**src/rtl/conway_gen_ctrl.sv**
```systemverilog
// Generation sequencer for the 8x8x8 Conway engine: free-run/step timing, seed load,
// display handshake, generation counting, extinction halt and engine timeout flag.
module conway_gen_ctrl #(
    parameter int unsigned TICK_DIV        = 25000000,
    parameter int unsigned TICK_W          = 25,
    parameter int unsigned GEN_W           = 16,
    parameter int unsigned TIMEOUT         = 1024,
    parameter int unsigned STOP_ON_EXTINCT = 1
) (
    input  logic             Clk,
    input  logic             Rst_n,
    input  logic             Run,
    input  logic             Step_Req,
    input  logic             Load_Req,
    output logic             Gen_Start,
    input  logic             Gen_Done,
    input  logic             Extinct,
    output logic             Load_Start,
    input  logic             Load_Done,
    output logic             Frame_Req,
    input  logic             Frame_Ack,
    output logic [GEN_W-1:0] Gen_Count,
    output logic             Busy,
    output logic             Halted,
    output logic             Error
);

    localparam int unsigned TMO_W = $clog2(TIMEOUT + 1);

    typedef enum logic [2:0] {
        S_IDLE,
        S_WAIT_TICK,
        S_GEN,
        S_LOAD,
        S_PRESENT,
        S_HALT
    } state_t;

    state_t             state_q, state_d;
    logic [TICK_W-1:0]  presc_q, presc_d;
    logic [TMO_W-1:0]   tmo_q, tmo_d;
    logic [GEN_W-1:0]   cnt_q, cnt_d;
    logic               halt_pend_q, halt_pend_d;
    logic               err_q, err_d;
    logic               gen_start_q, gen_start_d;
    logic               load_start_q, load_start_d;
    logic               frame_req_q, frame_req_d;
    logic               busy_q, busy_d;
    logic               halted_q, halted_d;

    always_ff @(posedge Clk or negedge Rst_n) begin
        if (!Rst_n) begin
            state_q      <= S_IDLE;
            presc_q      <= '0;
            tmo_q        <= '0;
            cnt_q        <= '0;
            halt_pend_q  <= 1'b0;
            err_q        <= 1'b0;
            gen_start_q  <= 1'b0;
            load_start_q <= 1'b0;
            frame_req_q  <= 1'b0;
            busy_q       <= 1'b0;
            halted_q     <= 1'b0;
        end else begin
            state_q      <= state_d;
            presc_q      <= presc_d;
            tmo_q        <= tmo_d;
            cnt_q        <= cnt_d;
            halt_pend_q  <= halt_pend_d;
            err_q        <= err_d;
            gen_start_q  <= gen_start_d;
            load_start_q <= load_start_d;
            frame_req_q  <= frame_req_d;
            busy_q       <= busy_d;
            halted_q     <= halted_d;
        end
    end

    always_comb begin
        state_d      = state_q;
        presc_d      = presc_q;
        tmo_d        = tmo_q;
        cnt_d        = cnt_q;
        halt_pend_d  = halt_pend_q;
        err_d        = err_q;
        gen_start_d  = 1'b0;
        load_start_d = 1'b0;

        unique case (state_q)
            S_IDLE: begin
                if (Load_Req) begin
                    state_d      = S_LOAD;
                    load_start_d = 1'b1;
                    tmo_d        = '0;
                end else if (Run) begin
                    state_d = S_WAIT_TICK;
                    presc_d = '0;
                end else if (Step_Req) begin
                    state_d     = S_GEN;
                    gen_start_d = 1'b1;
                    tmo_d       = '0;
                end
            end
            S_WAIT_TICK: begin
                if (Load_Req) begin
                    state_d      = S_LOAD;
                    load_start_d = 1'b1;
                    tmo_d        = '0;
                    presc_d      = '0;
                end else if (!Run) begin
                    state_d = S_IDLE;
                    presc_d = '0;
                end else if (presc_q == TICK_W'(TICK_DIV - 1)) begin
                    state_d     = S_GEN;
                    gen_start_d = 1'b1;
                    tmo_d       = '0;
                    presc_d     = '0;
                end else begin
                    presc_d = presc_q + TICK_W'(1);
                end
            end
            S_GEN: begin
                // done is checked before the timeout so a last-cycle done still succeeds
                if (Gen_Done) begin
                    state_d     = S_PRESENT;
                    cnt_d       = cnt_q + GEN_W'(1);
                    halt_pend_d = Extinct & (STOP_ON_EXTINCT != 0);
                    tmo_d       = '0;
                end else if (tmo_q == TMO_W'(TIMEOUT - 1)) begin
                    state_d = S_IDLE;
                    err_d   = 1'b1;
                    tmo_d   = '0;
                end else begin
                    tmo_d = tmo_q + TMO_W'(1);
                end
            end
            S_LOAD: begin
                if (Load_Done) begin
                    state_d     = S_PRESENT;
                    cnt_d       = '0;
                    halt_pend_d = 1'b0;
                    tmo_d       = '0;
                end else if (tmo_q == TMO_W'(TIMEOUT - 1)) begin
                    state_d = S_IDLE;
                    err_d   = 1'b1;
                    tmo_d   = '0;
                end else begin
                    tmo_d = tmo_q + TMO_W'(1);
                end
            end
            S_PRESENT: begin
                if (Frame_Ack) begin
                    if (halt_pend_q) begin
                        state_d = S_HALT;
                    end else if (Run) begin
                        state_d = S_WAIT_TICK;
                        presc_d = '0;
                    end else begin
                        state_d = S_IDLE;
                    end
                end
            end
            S_HALT: begin
                if (Load_Req) begin
                    state_d      = S_LOAD;
                    load_start_d = 1'b1;
                    tmo_d        = '0;
                end
            end
            default: state_d = S_IDLE;
        endcase

        frame_req_d = (state_d == S_PRESENT);
        busy_d      = (state_d == S_LOAD) || (state_d == S_GEN) || (state_d == S_PRESENT);
        halted_d    = (state_d == S_HALT);
    end

    assign Gen_Start  = gen_start_q;
    assign Load_Start = load_start_q;
    assign Frame_Req  = frame_req_q;
    assign Gen_Count  = cnt_q;
    assign Busy       = busy_q;
    assign Halted     = halted_q;
    assign Error      = err_q;

endmodule

```
**config.mk**
```make
export PLATFORM = asap7
export DESIGN_NAME = conway_gen_ctrl
export DESIGN_NICKNAME = d
export VERILOG_FILES = /design/src/rtl/conway_gen_ctrl.sv
export SDC_FILE = /design/constraint.sdc
export NUM_CORES = 1
export LEC_CHECK = 0
export ABC_AREA = 1
export BUFFER_PORTS_ARGS = -buffer_cell BUFx2_ASAP7_75t_R
export CORE_MARGIN = 1
export CORE_UTILIZATION = 66
export CORNER = BC
export CTS_CLUSTER_DIAMETER = 20
export DETAILED_ROUTE_END_ITERATION = 6
export PLACE_DENSITY = 0.95
export SKIP_LAST_GASP = 1
export SLEW_MARGIN = 20
export SYNTH_ARGS = -nofsm -noshare
export SYNTH_HDL_FRONTEND = slang
export SYNTH_SLANG_ARGS = --single-unit
```
**constraint.sdc**
```tcl
# times in ps, capacitances in fF
create_clock -name Clk -period 441 [get_ports Clk]
set_input_delay 22.05 -clock Clk [delete_from_list [all_inputs] [get_ports Clk]]
set_output_delay 22.05 -clock Clk [all_outputs]
set_load 0.5 [all_outputs]
```
# Yosys cells after proc, flatten, opt, wreduce, memory -nomap -nowiden

Index checks and enable logic that the tools add are counted.

Output and inout port bits: 22
Bits in registers: 62
Word-level logic and storage cells: 100

Muxes and demuxes: 52
$add $sub $neg: 3
Equality and inequality tests: 23
Reduce and logical (&&, ||, !) cells: 11

Operators with widths:

| operator                                                                 | count |
|---|---|
| 25-bit 2-to-1 mux                                                        | 7 |
| 11-bit 2-to-1 mux                                                        | 10 |
| 25-bit one-hot mux with 3 select lines                                   | 1 |
| 11-bit one-hot mux with 5 select lines                                   | 1 |
| 3-bit 2-to-1 mux                                                         | 12 |
| 16-bit 2-to-1 mux                                                        | 2 |
| 16-bit one-hot mux with 2 select lines                                   | 1 |
| 25-bit by 1-bit adder with 25-bit output (second input constant)         | 1 |
| 25-bit equality test (second input constant)                             | 1 |
| 3-bit one-hot mux with 6 select lines                                    | 1 |
| 16-bit by 1-bit adder with 16-bit output (second input constant)         | 1 |
| 2-bit != test (second input constant)                                    | 8 |
| 1-bit 2-to-1 mux                                                         | 14 |
| 3-bit by 2-bit equality test with 1-bit output (second input constant)   | 4 |
| 3-bit equality test (second input constant)                              | 4 |
| 3-bit != test (second input constant)                                    | 4 |
| 11-bit by 1-bit adder with 11-bit output (second input constant)         | 1 |
| 11-bit by 10-bit equality test with 1-bit output (second input constant) | 1 |
| 1-bit one-hot mux with 2 select lines                                    | 3 |
| 3-bit AND reduction                                                      | 2 |
| 6-bit AND reduction                                                      | 1 |
| 5-bit nonzero test                                                       | 1 |
| 4-bit AND reduction                                                      | 1 |
| 3-bit by 1-bit equality test with 1-bit output (second input constant)   | 1 |
| other kinds (5)                                                          | 6 |

# Longest topological paths before layout

Gate-level depths: netlist (run 1).

Depth after elaboration: 8
Mapped depth: 13
Gate-level depth less buffers: 11

# Worst setup path after synthesis (run 1)

No wires, ideal clock.

Path kind: flip-flop to flip-flop
Start point: register presc_q[1]
End point: register presc_q[15]
Period minus slack after synthesis: 215.4 ps
Required time: 426.2 ps
Data arrival time: 200.7 ps
Path buffers: 1
Cell stages (with the launch flop): 10
Path slack: 225.6 ps
Cell sequence: DFFASRHQNx1 -> NOR2x2 -> NAND2x2 -> NOR2x2 -> AND3x1 -> NAND2x2 -> NAND2x2 -> NAND2x2 -> BUFx6f -> AND3x2

Cells in the longest elaborated chain, start to end: 5

RTL lines:

| element                                                                          | RTL line | source |
|---|---|---|
| from (decl)                                                                      | 40       | `logic [TICK_W-1:0] presc_q, presc_d;` |
| from (signal assigned)                                                           | 66       | `presc_q <= presc_d;` |
| 25-bit by 1-bit adder with 25-bit output or 25-bit equality test (tied branches) | 119, 113 |  |
| 25-bit 2-to-1 mux (*)                                                            | 113      | `end else if (presc_q == TICK_W'(TICK_DIV - 1)) begin` |
| 25-bit 2-to-1 mux (*)                                                            | 110      | `end else if (!Run) begin` |
| 25-bit 2-to-1 mux (*)                                                            | 105      | `if (Load_Req) begin` |
| 25-bit one-hot mux with 3 select lines (*)                                       | 89       | `unique case (state_q)` |

Every way passes the cells marked *; elsewhere a longest branch is shown, timed or not.
A chain may end at the register's enable or synchronous reset.

# Worst setup path after layout (run 1)

Start point: register state_q[2]
End point: register cnt_q[3] (netlist: Gen_Count[3])

Cells in the longest elaborated chain, start to end: 3

RTL lines:

| element                                                       | RTL line | source |
|---|---|---|
| from (decl)                                                   | 39       | `state_t state_q, state_d;` |
| from (signal assigned)                                        | 65       | `state_q <= state_d;` |
| 3-bit by 2-bit equality test with 1-bit output                | 89       |  |
| 2-bit != test (no line) or 2-bit nonzero test (tied branches) | -        |  |
| 3-bit AND reduction (no line)                                 | -        |  |
| to (signal assigned)                                          | 68       | `cnt_q <= cnt_d;` |
| to (decl)                                                     | 42       | `logic [GEN_W-1:0] cnt_q, cnt_d;` |

Several ways; a longest one is shown, not always the timed one.

==> flow_summary.ini, run 1 <==
[status]
status = finished, final reports clean

[route]
wl_m4_um = 96
first_pass_iters = 4
route.m3.wl_um = 550
drc = 0
initialDrtViolationCount = 123
dr_total_vias = 4013
wire_per_inst_um = 1.65
routed_wl_mm = 1.02
wl_m2_um = 342
vias_per_cell = 6.48
ant_nets = 0

[power_and_ir_drop]
pwr-share-clk_pct = 24.8
comb_power_share_pct = 43.8
p_leak_uw = 0.0322
cellPowerDensity_nw_per_um2 = 10100
peakVddDrop_v = 0.00476
intPower_uw = 364
switching_share_pct = 46.7
sequentialPowerShare_pct = 31.4
p_switching_uw = 319

[global_routing]
grt_max_degree = 63
track_usage_pct = 9.73
grt_pass1_vias = 3778
grt.m3_usage_pct = 21.1
busiest_layer = M3
grt_overflow = 0
grt_use_m4_pct = 1.91
grt_pass1_wl_mm = 1.70
m2_usage_pct = 21.0

[logic_synthesis]
syn_inst = 447
async_flop_share_pct = 100
synth_top_area_share_pct = 39.2
ys_ff_latch = 62
synthTopCellsByArea = DFFASRHQNx1, NAND2x1, NOR2x1
ys_seq_area_share_pct = 39.2
ys_warn_count = 1
synth.distinct_cells = 35
synthFlopType = DFFASRHQNx1
synth_top_cell_by_area = DFFASRHQNx1
syn_area_per_cell_um2 = 0.134
syn_area_um2 = 59.9

[timing]
skew_ps = 4.87
worst_pin_slew_ps = 212
fin_tns_setup_ps = 0
period_minus_slack_ps = 276
maxSlewHeadroom_pct = 33.9
period_share_pct = 62.6
max_freq_ghz = 3.63
grt_setup_unrepaired = false
report.final.hold_viol_count = 0
setup-violations-final = 0
worst_slack_ps = 165
drv_slew = 0

[cts]
cts_tree = built
clock-root-buffer = BUFx2
cts_max_level = 3
clock_latency_ps = 47
clockBufferDepth = 2
numCtsBuffers = 9
cts_setup_buffers = 0
cts_sinks = 62
path_clk_slew_ps = 23

[worst_setup_path]
start_kind = register
path_class = reg2reg
r2r_cells = 8
crit_path_max_incr_delay_ps = 61
reg2reg_from = state_q[2]$_DFF_PN0_
rrSetupSlack_ps = 165
r2r-end = Gen_Count[3]$_DFFE_PN0P_
cp_data_required_time_ps = 475
endpoint_kind = register
crit_path_top_delay_cell = DFFASRHQNx1
critPathArrivalTime_ps = 309
cp_cell_sequence = INVx3, NOR2x1, AND3x1, NOR2x2, INVx1, AND2x2, AO21x1, AND3x1
cp_max_fo = 14
timing.critical_path.mode_cell = AND3x1

[finish]
num_antenna_cells = 0
nFillCells = 425
drive_gt1_share_pct = 21.2
area_delta_synth_final_pct = 13.4
nNetsFinal = 555
fin_cells = 619
design_area_um2 = 67.9

[floorplanning]
initial_core_util_pct = 69.1
die_w_um = 11.5
rows = 34
die_y_um = 11.5
io_pins = 31
dieArea_um2 = 133
core_um2 = 86.8

[worst_hold_path]
whs_path_depth = 4
min_from = Load_Done
holdPathEnd = state_q[0]$_DFF_PN0_
hold_path.class = in2reg

[run]
max_cap_violations = 0

[placement]
place_inst = 598
portBuffers = 30
dpl_cell_area_um2 = 65.8
routabilityCongestion = 0.580
pre_cts_slack_ps = 172
dpl.hpwl_um = 783
[stage by stage]
stage	hold WS (ps)	utilization [%]	power, uW
2_1_floorplan	5.15	-	496
3_3_place_gp	36.6	75.8	509
3_5_place_dp	38.1	75.8	516
4_1_cts	3.15	78.3	685
5_1_grt	2.40	78.3	707
6_report	3.31	78.3	684
[synthesized netlist by cell type (4+ instances only)]
cell and n:
AND2x2 16, AND3x1 34, AND4x1 8, AO21x1 8
AO22x1 4, AO32x1 5, AOI21x1 12, BUFx2 4
DFFASRHQNx1 62, INVx1 71, NAND2x1 69, NAND2x2 12
NAND3x1 7, NOR2x1 45, NOR2x2 7, NOR3x1 9
OA21x2 5, OAI21x1 31, XOR2x2 12
[power by group through the flow]
stage / Combinational (uW) / Sequential, uW / Clock [uW]
finish: 299 / 215 / 170
floorplan: 284 / 212 / 0
detailed placement: 297 / 219 / 0
CTS: 300 / 215 / 171
global placement: 291 / 218 / 0
global route: 313 / 217 / 177
[routing by layer]
metal  vias to the layer above  part of all wire, %
M2                        2190                   33
M3                         231                   54
M1                        1558                    -
M6                           0                    0
M7                           -                    0
M5                           0                  2.9
M4                          34                  9.4
[cells by family (layout without fill, tap and decap cells)]
kind of cell	count (synthesis)	after routing	share of synthesized area [%]
and+or+nand+nor	219	219	36.7
xor gates and xnor gates	14	14	3.77
AOI/OAI and AO/OA	68	68	13.0
buffers and inverters	83	126	7.25
DFF	62	62	39.2
other	1	62	0.0730
[registers in the layout, summed over array words and instances, names as in the netlist]
register / cells
state_q: 3
Busy: 1
halt_pend_q: 1
Halted: 1
Gen_Count: 16
presc_q: 25
tmo_q: 11
Frame_Req: 1
Load_Start: 1
Gen_Start: 1
Error: 1
[repair_timing]
item,CTS,global route
endpoints found under the hold margin,3,0
hold buffers,5,0
resized for setup,0,0
[worst max-delay path: cells and delay by family, from the launching register on]
family | cells | cell delay [ps]
DFF | 1 | 61
AOI/OAI and AO/OA | 1 | 14
buffers and inverters | 2 | 39
and+or+nand+nor | 5 | 148
[layout by cell type, fill, tap and decap left out, types with 3 or more instances in the layout]
| master | netlist | layout |
|---|---|---|
| BUFx12 | 0 | 3 |
| NOR2x1 | 45 | 45 |
| AO22x1 | 4 | 4 |
| AND4x1 | 8 | 8 |
| XOR2x2 | 12 | 12 |
| AO32x1 | 5 | 5 |
| INVx2 | 3 | 3 |
| BUFx2 | 4 | 44 |
| NOR3x1 | 9 | 9 |
| NAND2x2 | 12 | 12 |
| INVx1 | 71 | 71 |
| OR2x2 | 3 | 3 |
| AND3x1 | 34 | 34 |
| OA21x2 | 5 | 5 |
| AND2x2 | 16 | 16 |
| OAI21x1 | 31 | 31 |
| NOR2x2 | 7 | 7 |
| AO21x1 | 8 | 8 |
| TIEHIx1 | 1 | 62 |
| AOI21x1 | 12 | 12 |
| NAND3x1 | 7 | 7 |
| NAND2x1 | 69 | 69 |
| INVx4 | 0 | 3 |
| AND3x2 | 3 | 3 |
| DFFASRHQNx1 | 62 | 62 |
| OR4x1 | 3 | 3 |
[area by class of cell]
cell class | instances | area (um2) | area share [%]
clock buffer | 13 | 1.53 | 2.25
clock inverter | 3 | 0.262 | 0.386
inverter | 75 | 3.35 | 4.94
multi-input combinational | 301 | 32.0 | 47.2
sequential | 62 | 23.5 | 34.6
tap | 68 | 1.98 | 2.92
tie | 62 | 2.71 | 3.99
timing repair buffer | 35 | 2.55 | 3.76
[worst max-delay path by stage]
stage / endpoint / cells past startpoint / slack [ps] / start
final: Gen_Count[3]$_DFFE_PN0P_ / 8 / 165 / state_q[2]$_DFF_PN0_
after global routing: Gen_Count[3]$_DFFE_PN0P_ / 8 / 155 / state_q[2]$_DFF_PN0_
after CTS: Gen_Count[3]$_DFFE_PN0P_ / 8 / 166 / state_q[2]$_DFF_PN0_
after detailed placement: Gen_Count[3]$_DFFE_PN0P_ / 8 / 172 / state_q[2]$_DFF_PN0_
after global placement: Gen_Count[3]$_DFFE_PN0P_ / 8 / 177 / state_q[2]$_DFF_PN0_
after floorplan: presc_q[15]$_DFFE_PN0P_ / 9 / 226 / presc_q[1]$_DFFE_PN0P_
(Power assumes the default switching activity.)
==> run 2, diff against run 1 <==
Settings changed: ABC_AREA 1 to 0, CORE_UTILIZATION 66 to 54, PLACE_DENSITY 0.95 to 0.85.
Clock period 441 ps to 245 ps, I/O delays scaled along.
==> run 2 against run 1 <==
  * Sequential share of layout area is 3.6 points higher
  * Utilization is 11 points lower
  * First-iteration DRC count is 4.1% higher
  * Worst setup slack worse by 160 ps
  * Clock skew is 0.071 ps higher
  * Synthesized area is 16% lower
  * Count of clock-buffer cells in the layout is 2 lower
  * Global-route usage is 1.2 points lower
  * Highest routed layer unchanged
==> flow_summary.ini, run 2 <==
[global_routing]
grt_overflow = 0
track_usage_pct = 8.49
grt_pass1_wl_mm = 1.52
grt_pass1_vias = 3477
grt_max_degree = 63

[timing]
drv_slew = 0
setup-violations-final = 0
grt_setup_unrepaired = true
max_freq_ghz = 4.14
period_share_pct = 98.5
maxSlewHeadroom_pct = 33.0
worst_pin_slew_ps = 215
worst_slack_ps = 3.70
skew_ps = 4.94
timing.hold.ws_ps = 6.33
report.final.hold_viol_count = 0
period_minus_slack_ps = 241

[route]
initialDrtViolationCount = 128
first_pass_iters = 4
vias_per_cell = 6.67
routed_wl_um = 915
dr_total_vias = 3791
drc = 0
ant_nets = 0
wire_per_inst_um = 1.61

[power_and_ir_drop]
sequentialPowerShare_pct = 29.4
intPower_uw = 707
pwr-share-clk_pct = 23.0
cellPowerDensity_nw_per_um2 = 19500
peakVddDrop_v = 0.00795
p_switching_uw = 490
comb_power_share_pct = 47.5
switching_share_pct = 40.9
p_leak_uw = 0.0324

[worst_setup_path]
timing.critical_path.mode_cell = OR4x1
crit_family = simple AND/OR/NAND/NOR gates
rrSetupSlack_ps = 4
path_class = reg2reg
endpoint_kind = register
cp_cell_sequence = OR4x1, OR4x1, OR5x2, OR4x1, XOR2x2, AND2x2
critPathArrivalTime_ps = 274
start_kind = register
r2r_cells = 6
reg2reg_from = presc_q[3]$_DFFE_PN0P_
crit_path_top_delay_cell = OR5x2
crit_path_max_incr_delay_ps = 48
critPathBufInv = 0
cp_data_required_time_ps = 278
r2r-end = presc_q[15]$_DFFE_PN0P_
cp-startpoint = presc_q[3]$_DFFE_PN0P_
cp_max_fo = 7

[status]
status = finished, final reports clean

[logic_synthesis]
ys_seq_area_share_pct = 46.4
synthTopCellsByArea = DFFASRHQNx1, AND3x1, OR3x1
synth_top_cell_by_area = DFFASRHQNx1
ys_ff_latch = 62
syn_inst = 365
synth.distinct_cells = 28
synth_top_area_share_pct = 46.4
yosysMostFrequentCell = DFFASRHQNx1
synthFlopType = DFFASRHQNx1
yosys-top-cells-count = DFFASRHQNx1, INVx1, AND3x1
ys_warn_count = 1
syn_area_um2 = 50.6
async_flop_share_pct = 100
syn_area_per_cell_um2 = 0.139

[cts]
cts_max_level = 3
cts_sinks = 62
clockBufferDepth = 2
numCtsBuffers = 9
clock_latency_ps = 48
clock-root-buffer = BUFx2
cts_tree = built
path_clk_slew_ps = 28

[finish]
nNetsFinal = 502
nFillCells = 471
drive_gt1_share_pct = 31.1
design_area_um2 = 61.5
multi_input_area_um2 = 23.9
largest_register_ffs = 25
num_antenna_cells = 0
fin_util_pct = 67.7
area_delta_synth_final_pct = 21.5
ff_latch_area_um2 = 23.5
layout_common_cells = DFFASRHQNx1, TIEHIx1, INVx1, BUFx2, AND3x1
largest_register = presc_q

[floorplanning]
io_pins = 31
die_y_um = 11.7
initial_core_util_pct = 55.7
die_w_um = 11.7
rows = 35
core_um2 = 90.8
dieArea_um2 = 136

[run]
max_cap_violations = 0

[worst_hold_path]
hold_path.class = in2async

[placement]
pre_cts_slack_ps = 2.98
routabilityCongestion = 0.540
portBuffers = 30
dpl.hpwl_um = 667
dpl_cell_area_um2 = 59.0
## run 2: cell types whose count changed in the layout (fill, tap and decap cells not counted), moves of 12 or more
cell / before / now
INVx1: 71 / 51
BUFx3: 0 / 30
OR3x1: 0 / 31
OR4x1: 3 / 17
AO21x1: 8 / 23
NAND2x1: 69 / 16
AOI21x1: 12 / 0
NOR2x1: 45 / 10
OAI21x1: 31 / 9
NAND2x2: 12 / 0
## run 2: per-layer routing
layer | global-route usage (%) | routed length [um]
M7 | 0 | 0
M6 | 0 | 0
M5 | 2.05 | 22
M4 | 2.75 | 87
M3 | 17.7 | 472
M2 | 19.0 | 333
## run 2: what timing repair did
action | CTS | global route
resized for setup | 0 | 2
hold buffers | 7 | 1
setup buffers | 2 | 1
endpoints found under the setup margin | 5 | 5
endpoints found under the hold margin | 4 | 4
pin swaps | 3 | 4
## run 2: kinds of logic (layout without fill, tap and decap cells)
| group | Yosys count | after routing | share of synthesized area [%] |
|---|---|---|---|
| buf+inv | 64 | 136 | 6.34 |
| compound gates | 58 | 58 | 11.8 |
| xor+xnor | 15 | 15 | 4.75 |
| simple gates | 165 | 165 | 30.6 |
| flops | 62 | 62 | 46.4 |
| other cells | 1 | 62 | 0.0864 |
## run 2: power groups by stage
stage               logic, uW  clock network, uW  registers, uW
floorplan                 452                  0            360
global placement          552                  0            359
detailed placement        559                  0            360
CTS                       566                278            352
global route              592                289            355
finish                    569                275            352
## run 2: layout make-up
cell class / count / share of cell area (%)
Sequential cell: 62 / 38.2
Inverter: 51 / 3.63
Clock inverter: 5 / 0.759
Tap cell: 70 / 3.32
Clock buffer: 11 / 1.83
Tie cell: 62 / 4.41
Timing Repair Buffer: 69 / 9.01
Multi-Input combinational cell: 238 / 38.8
## run 2: how the worst max path moves through the flow
stage,end,slack (ps),depth (start not counted)
floorplan,presc_q[21]$_DFFE_PN0P_,-8,7
global placement,presc_q[14]$_DFFE_PN0P_,6,7
detailed placement,presc_q[14]$_DFFE_PN0P_,3,7
CTS,presc_q[14]$_DFFE_PN0P_,1,7
global route,presc_q[15]$_DFFE_PN0P_,-1,6
finish,presc_q[15]$_DFFE_PN0P_,4,6
## run 2: through the flow
stage          total power (uW)  TNS (ps)  instances
6_report                   1200         0        568
5_1_grt                    1240     -1.37        568
4_1_cts                    1190         0        566
3_5_place_dp                919         0        541
3_3_place_gp                911         0        541
2_1_floorplan               812     -30.6        426
==> run 3, diff against run 2 <==
Settings changed: CORE_ASPECT_RATIO set to 0.8, CORE_UTILIZATION 54 to 30, PLACE_DENSITY 0.85 to 0.56.
==> run 3 against run 2 <==
  * The run now ends with hold timing unresolved
  * Final area is 1.6% higher
  * Global-route usage is 2.7 points lower
  * Sequential cell count stayed put
  * Power is 2.2% higher
  * Die area is 65% higher
  * Routed wire length is 9.8% higher
  * Combinational power is 3.5% higher
  * Utilization is 30 points lower
  * Fmax is 0.63% higher
  * Clock power is 3% higher
  * Worst setup slack better by 1.5 ps
  * Critical endpoint is now presc_q[21]$_DFFE_PN0P_
  * Largest cell class unchanged
==> flow_summary.ini, run 3 (synthesis results as in run 2) <==
[timing]
timing.hold.ws_ps = -0.447
period_share_pct = 97.9
worst_pin_slew_ps = 70.4
setup-violations-final = 0
report.final.hold_viol_count = 5
worst_slack_ps = 5.22
maxSlewHeadroom_pct = 78.0
period_minus_slack_ps = 240
drv_slew = 0
grt_setup_unrepaired = true
skew_ps = 3.50
max_freq_ghz = 4.17

[cts]
cts_max_level = 3
clock-root-buffer = BUFx4
clock_latency_ps = 47
numCtsBuffers = 9
cts_tree = built
path_clk_slew_ps = 17
cts_sinks = 62
clockBufferDepth = 2

[power_and_ir_drop]
peakVddDrop_v = 0.00539
p_leak_uw = 0.0331
comb_power_share_pct = 48.2
p_switching_uw = 485
intPower_uw = 738
switching_share_pct = 39.7
sequentialPowerShare_pct = 28.6
cellPowerDensity_nw_per_um2 = 19600
pwr-share-clk_pct = 23.2

[finish]
nNetsFinal = 506
drive_gt1_share_pct = 31.7
largest_register = presc_q
num_antenna_cells = 0
fin_cells = 586
fin_util_pct = 38.1
largest_register_ffs = 25
area_delta_synth_final_pct = 23.5
layout_common_cells = DFFASRHQNx1, TIEHIx1, INVx1, BUFx2, AND3x1
nFillCells = 857

[floorplanning]
core_um2 = 164
initial_core_util_pct = 30.8
dieArea_um2 = 225
io_pins = 31
die_y_um = 13.6
rows = 42
die_w_um = 16.5

[worst_setup_path]
endpoint_kind = register
rrSetupSlack_ps = 5
start_kind = register
path_class = reg2reg
critPathArrivalTime_ps = 273
cp_data_required_time_ps = 278
cp_max_fo = 7

[placement]
place_inst = 561
portBuffers = 30
routabilityCongestion = 0.543
pre_cts_slack_ps = 2.82
dpl.hpwl_um = 737

[global_routing]
grt_pass1_wl_mm = 1.67
grt_max_degree = 54
track_usage_pct = 5.83
grt_overflow = 0
grt_pass1_vias = 3482

[route]
drc = 0
wl_m2_um = 439
first_pass_iters = 3
wire_per_inst_um = 1.72
topRoutingLayerUsed = M5
vias_per_cell = 6.45
wl_m4_um = 67
initialDrtViolationCount = 164
routed_wl_mm = 1.01
ant_nets = 0
route.m3.wl_um = 470
dr_total_vias = 3782

[worst_hold_path]
hold_path.class = in2async

[status]
status = finished with violations
violations = hold timing

[run]
max_cap_violations = 0
==> run 3: changes by cell type in the layout (fill, tap and decap cells not counted), sizes merged <==
cell	change
BUF	+4
==> run 3: worst paths after layout <==
kind                                          start                        to  cells past startpoint
max reg2reg                  presc_q[5]$_DFFE_PN0P_   presc_q[21]$_DFFE_PN0P_                      6
min reg2reg                Gen_Count[5]$_DFFE_PN0P_  Gen_Count[5]$_DFFE_PN0P_                      1
max                          presc_q[5]$_DFFE_PN0P_   presc_q[21]$_DFFE_PN0P_                      6
min in group Clk                          Load_Done      state_q[0]$_DFF_PN0_                      5
min                                           Rst_n  Gen_Count[1]$_DFFE_PN0P_                      4
max in group asynchronous                     Rst_n   presc_q[14]$_DFFE_PN0P_                      4
==> run 3: power groups by stage <==
stage	Clock, uW	Combinational (uW)	Sequential [uW]
6_report	284	589	350
5_1_grt	301	620	353
4_1_cts	289	592	350
3_5_place_dp	0	579	360
3_3_place_gp	0	575	359
2_1_floorplan	0	452	360
==> run 3: per-stage QoR <==
stage | setup TNS [ps] | instance area (um2) | hold WS (ps) | power, uW
after floorplan | -30.6 | 53.3 | -4.65 | 812
after CTS | 0 | 62.4 | 0.0646 | 1230
after global placement | 0 | 60.1 | 17.3 | 934
after global routing | -3.18 | 62.5 | 0.922 | 1270
final | 0 | 62.5 | -0.447 | 1220
after detailed placement | 0 | 60.1 | 17.1 | 939
==> run 3: worst max-delay path, cell delays in order, from the launching register on <==
cell	delay (ps)
DFFASRHQNx1	43
OR4x1	31
OR4x1	30
OR5x2	50
OR5x1	32
XOR2x2	25
AND2x4	13
==> run 3: area by class of cell <==
type	count	area, um2	area share, %
clock buffer	11	1.27	2.03
clock inverter	5	0.394	0.630
timing repair buffer	73	6.07	9.70
tap	84	2.45	3.92
sequential	62	23.5	37.6
tie	62	2.71	4.34
inverter	51	2.23	3.57
multi-input combinational	238	23.9	38.2
==> run 3: repair_timing <==
item,in CTS,in global routing
setup buffers,1,0
setup endpoints to repair,1,4
cloned,0,0
endpoints found under the hold margin,18,0
pin swaps,0,6
hold buffers,8,0
gates resized for setup,0,2
==> run 3: layer usage <==
layer / GRT usage [%] / vias up
M3: 10.9 / 141
M5: 1.79 / 0
M4: 2.17 / 28
M7: 0 / -
M2: 13.7 / 2152
M6: 0 / 0
M1: - / 1461
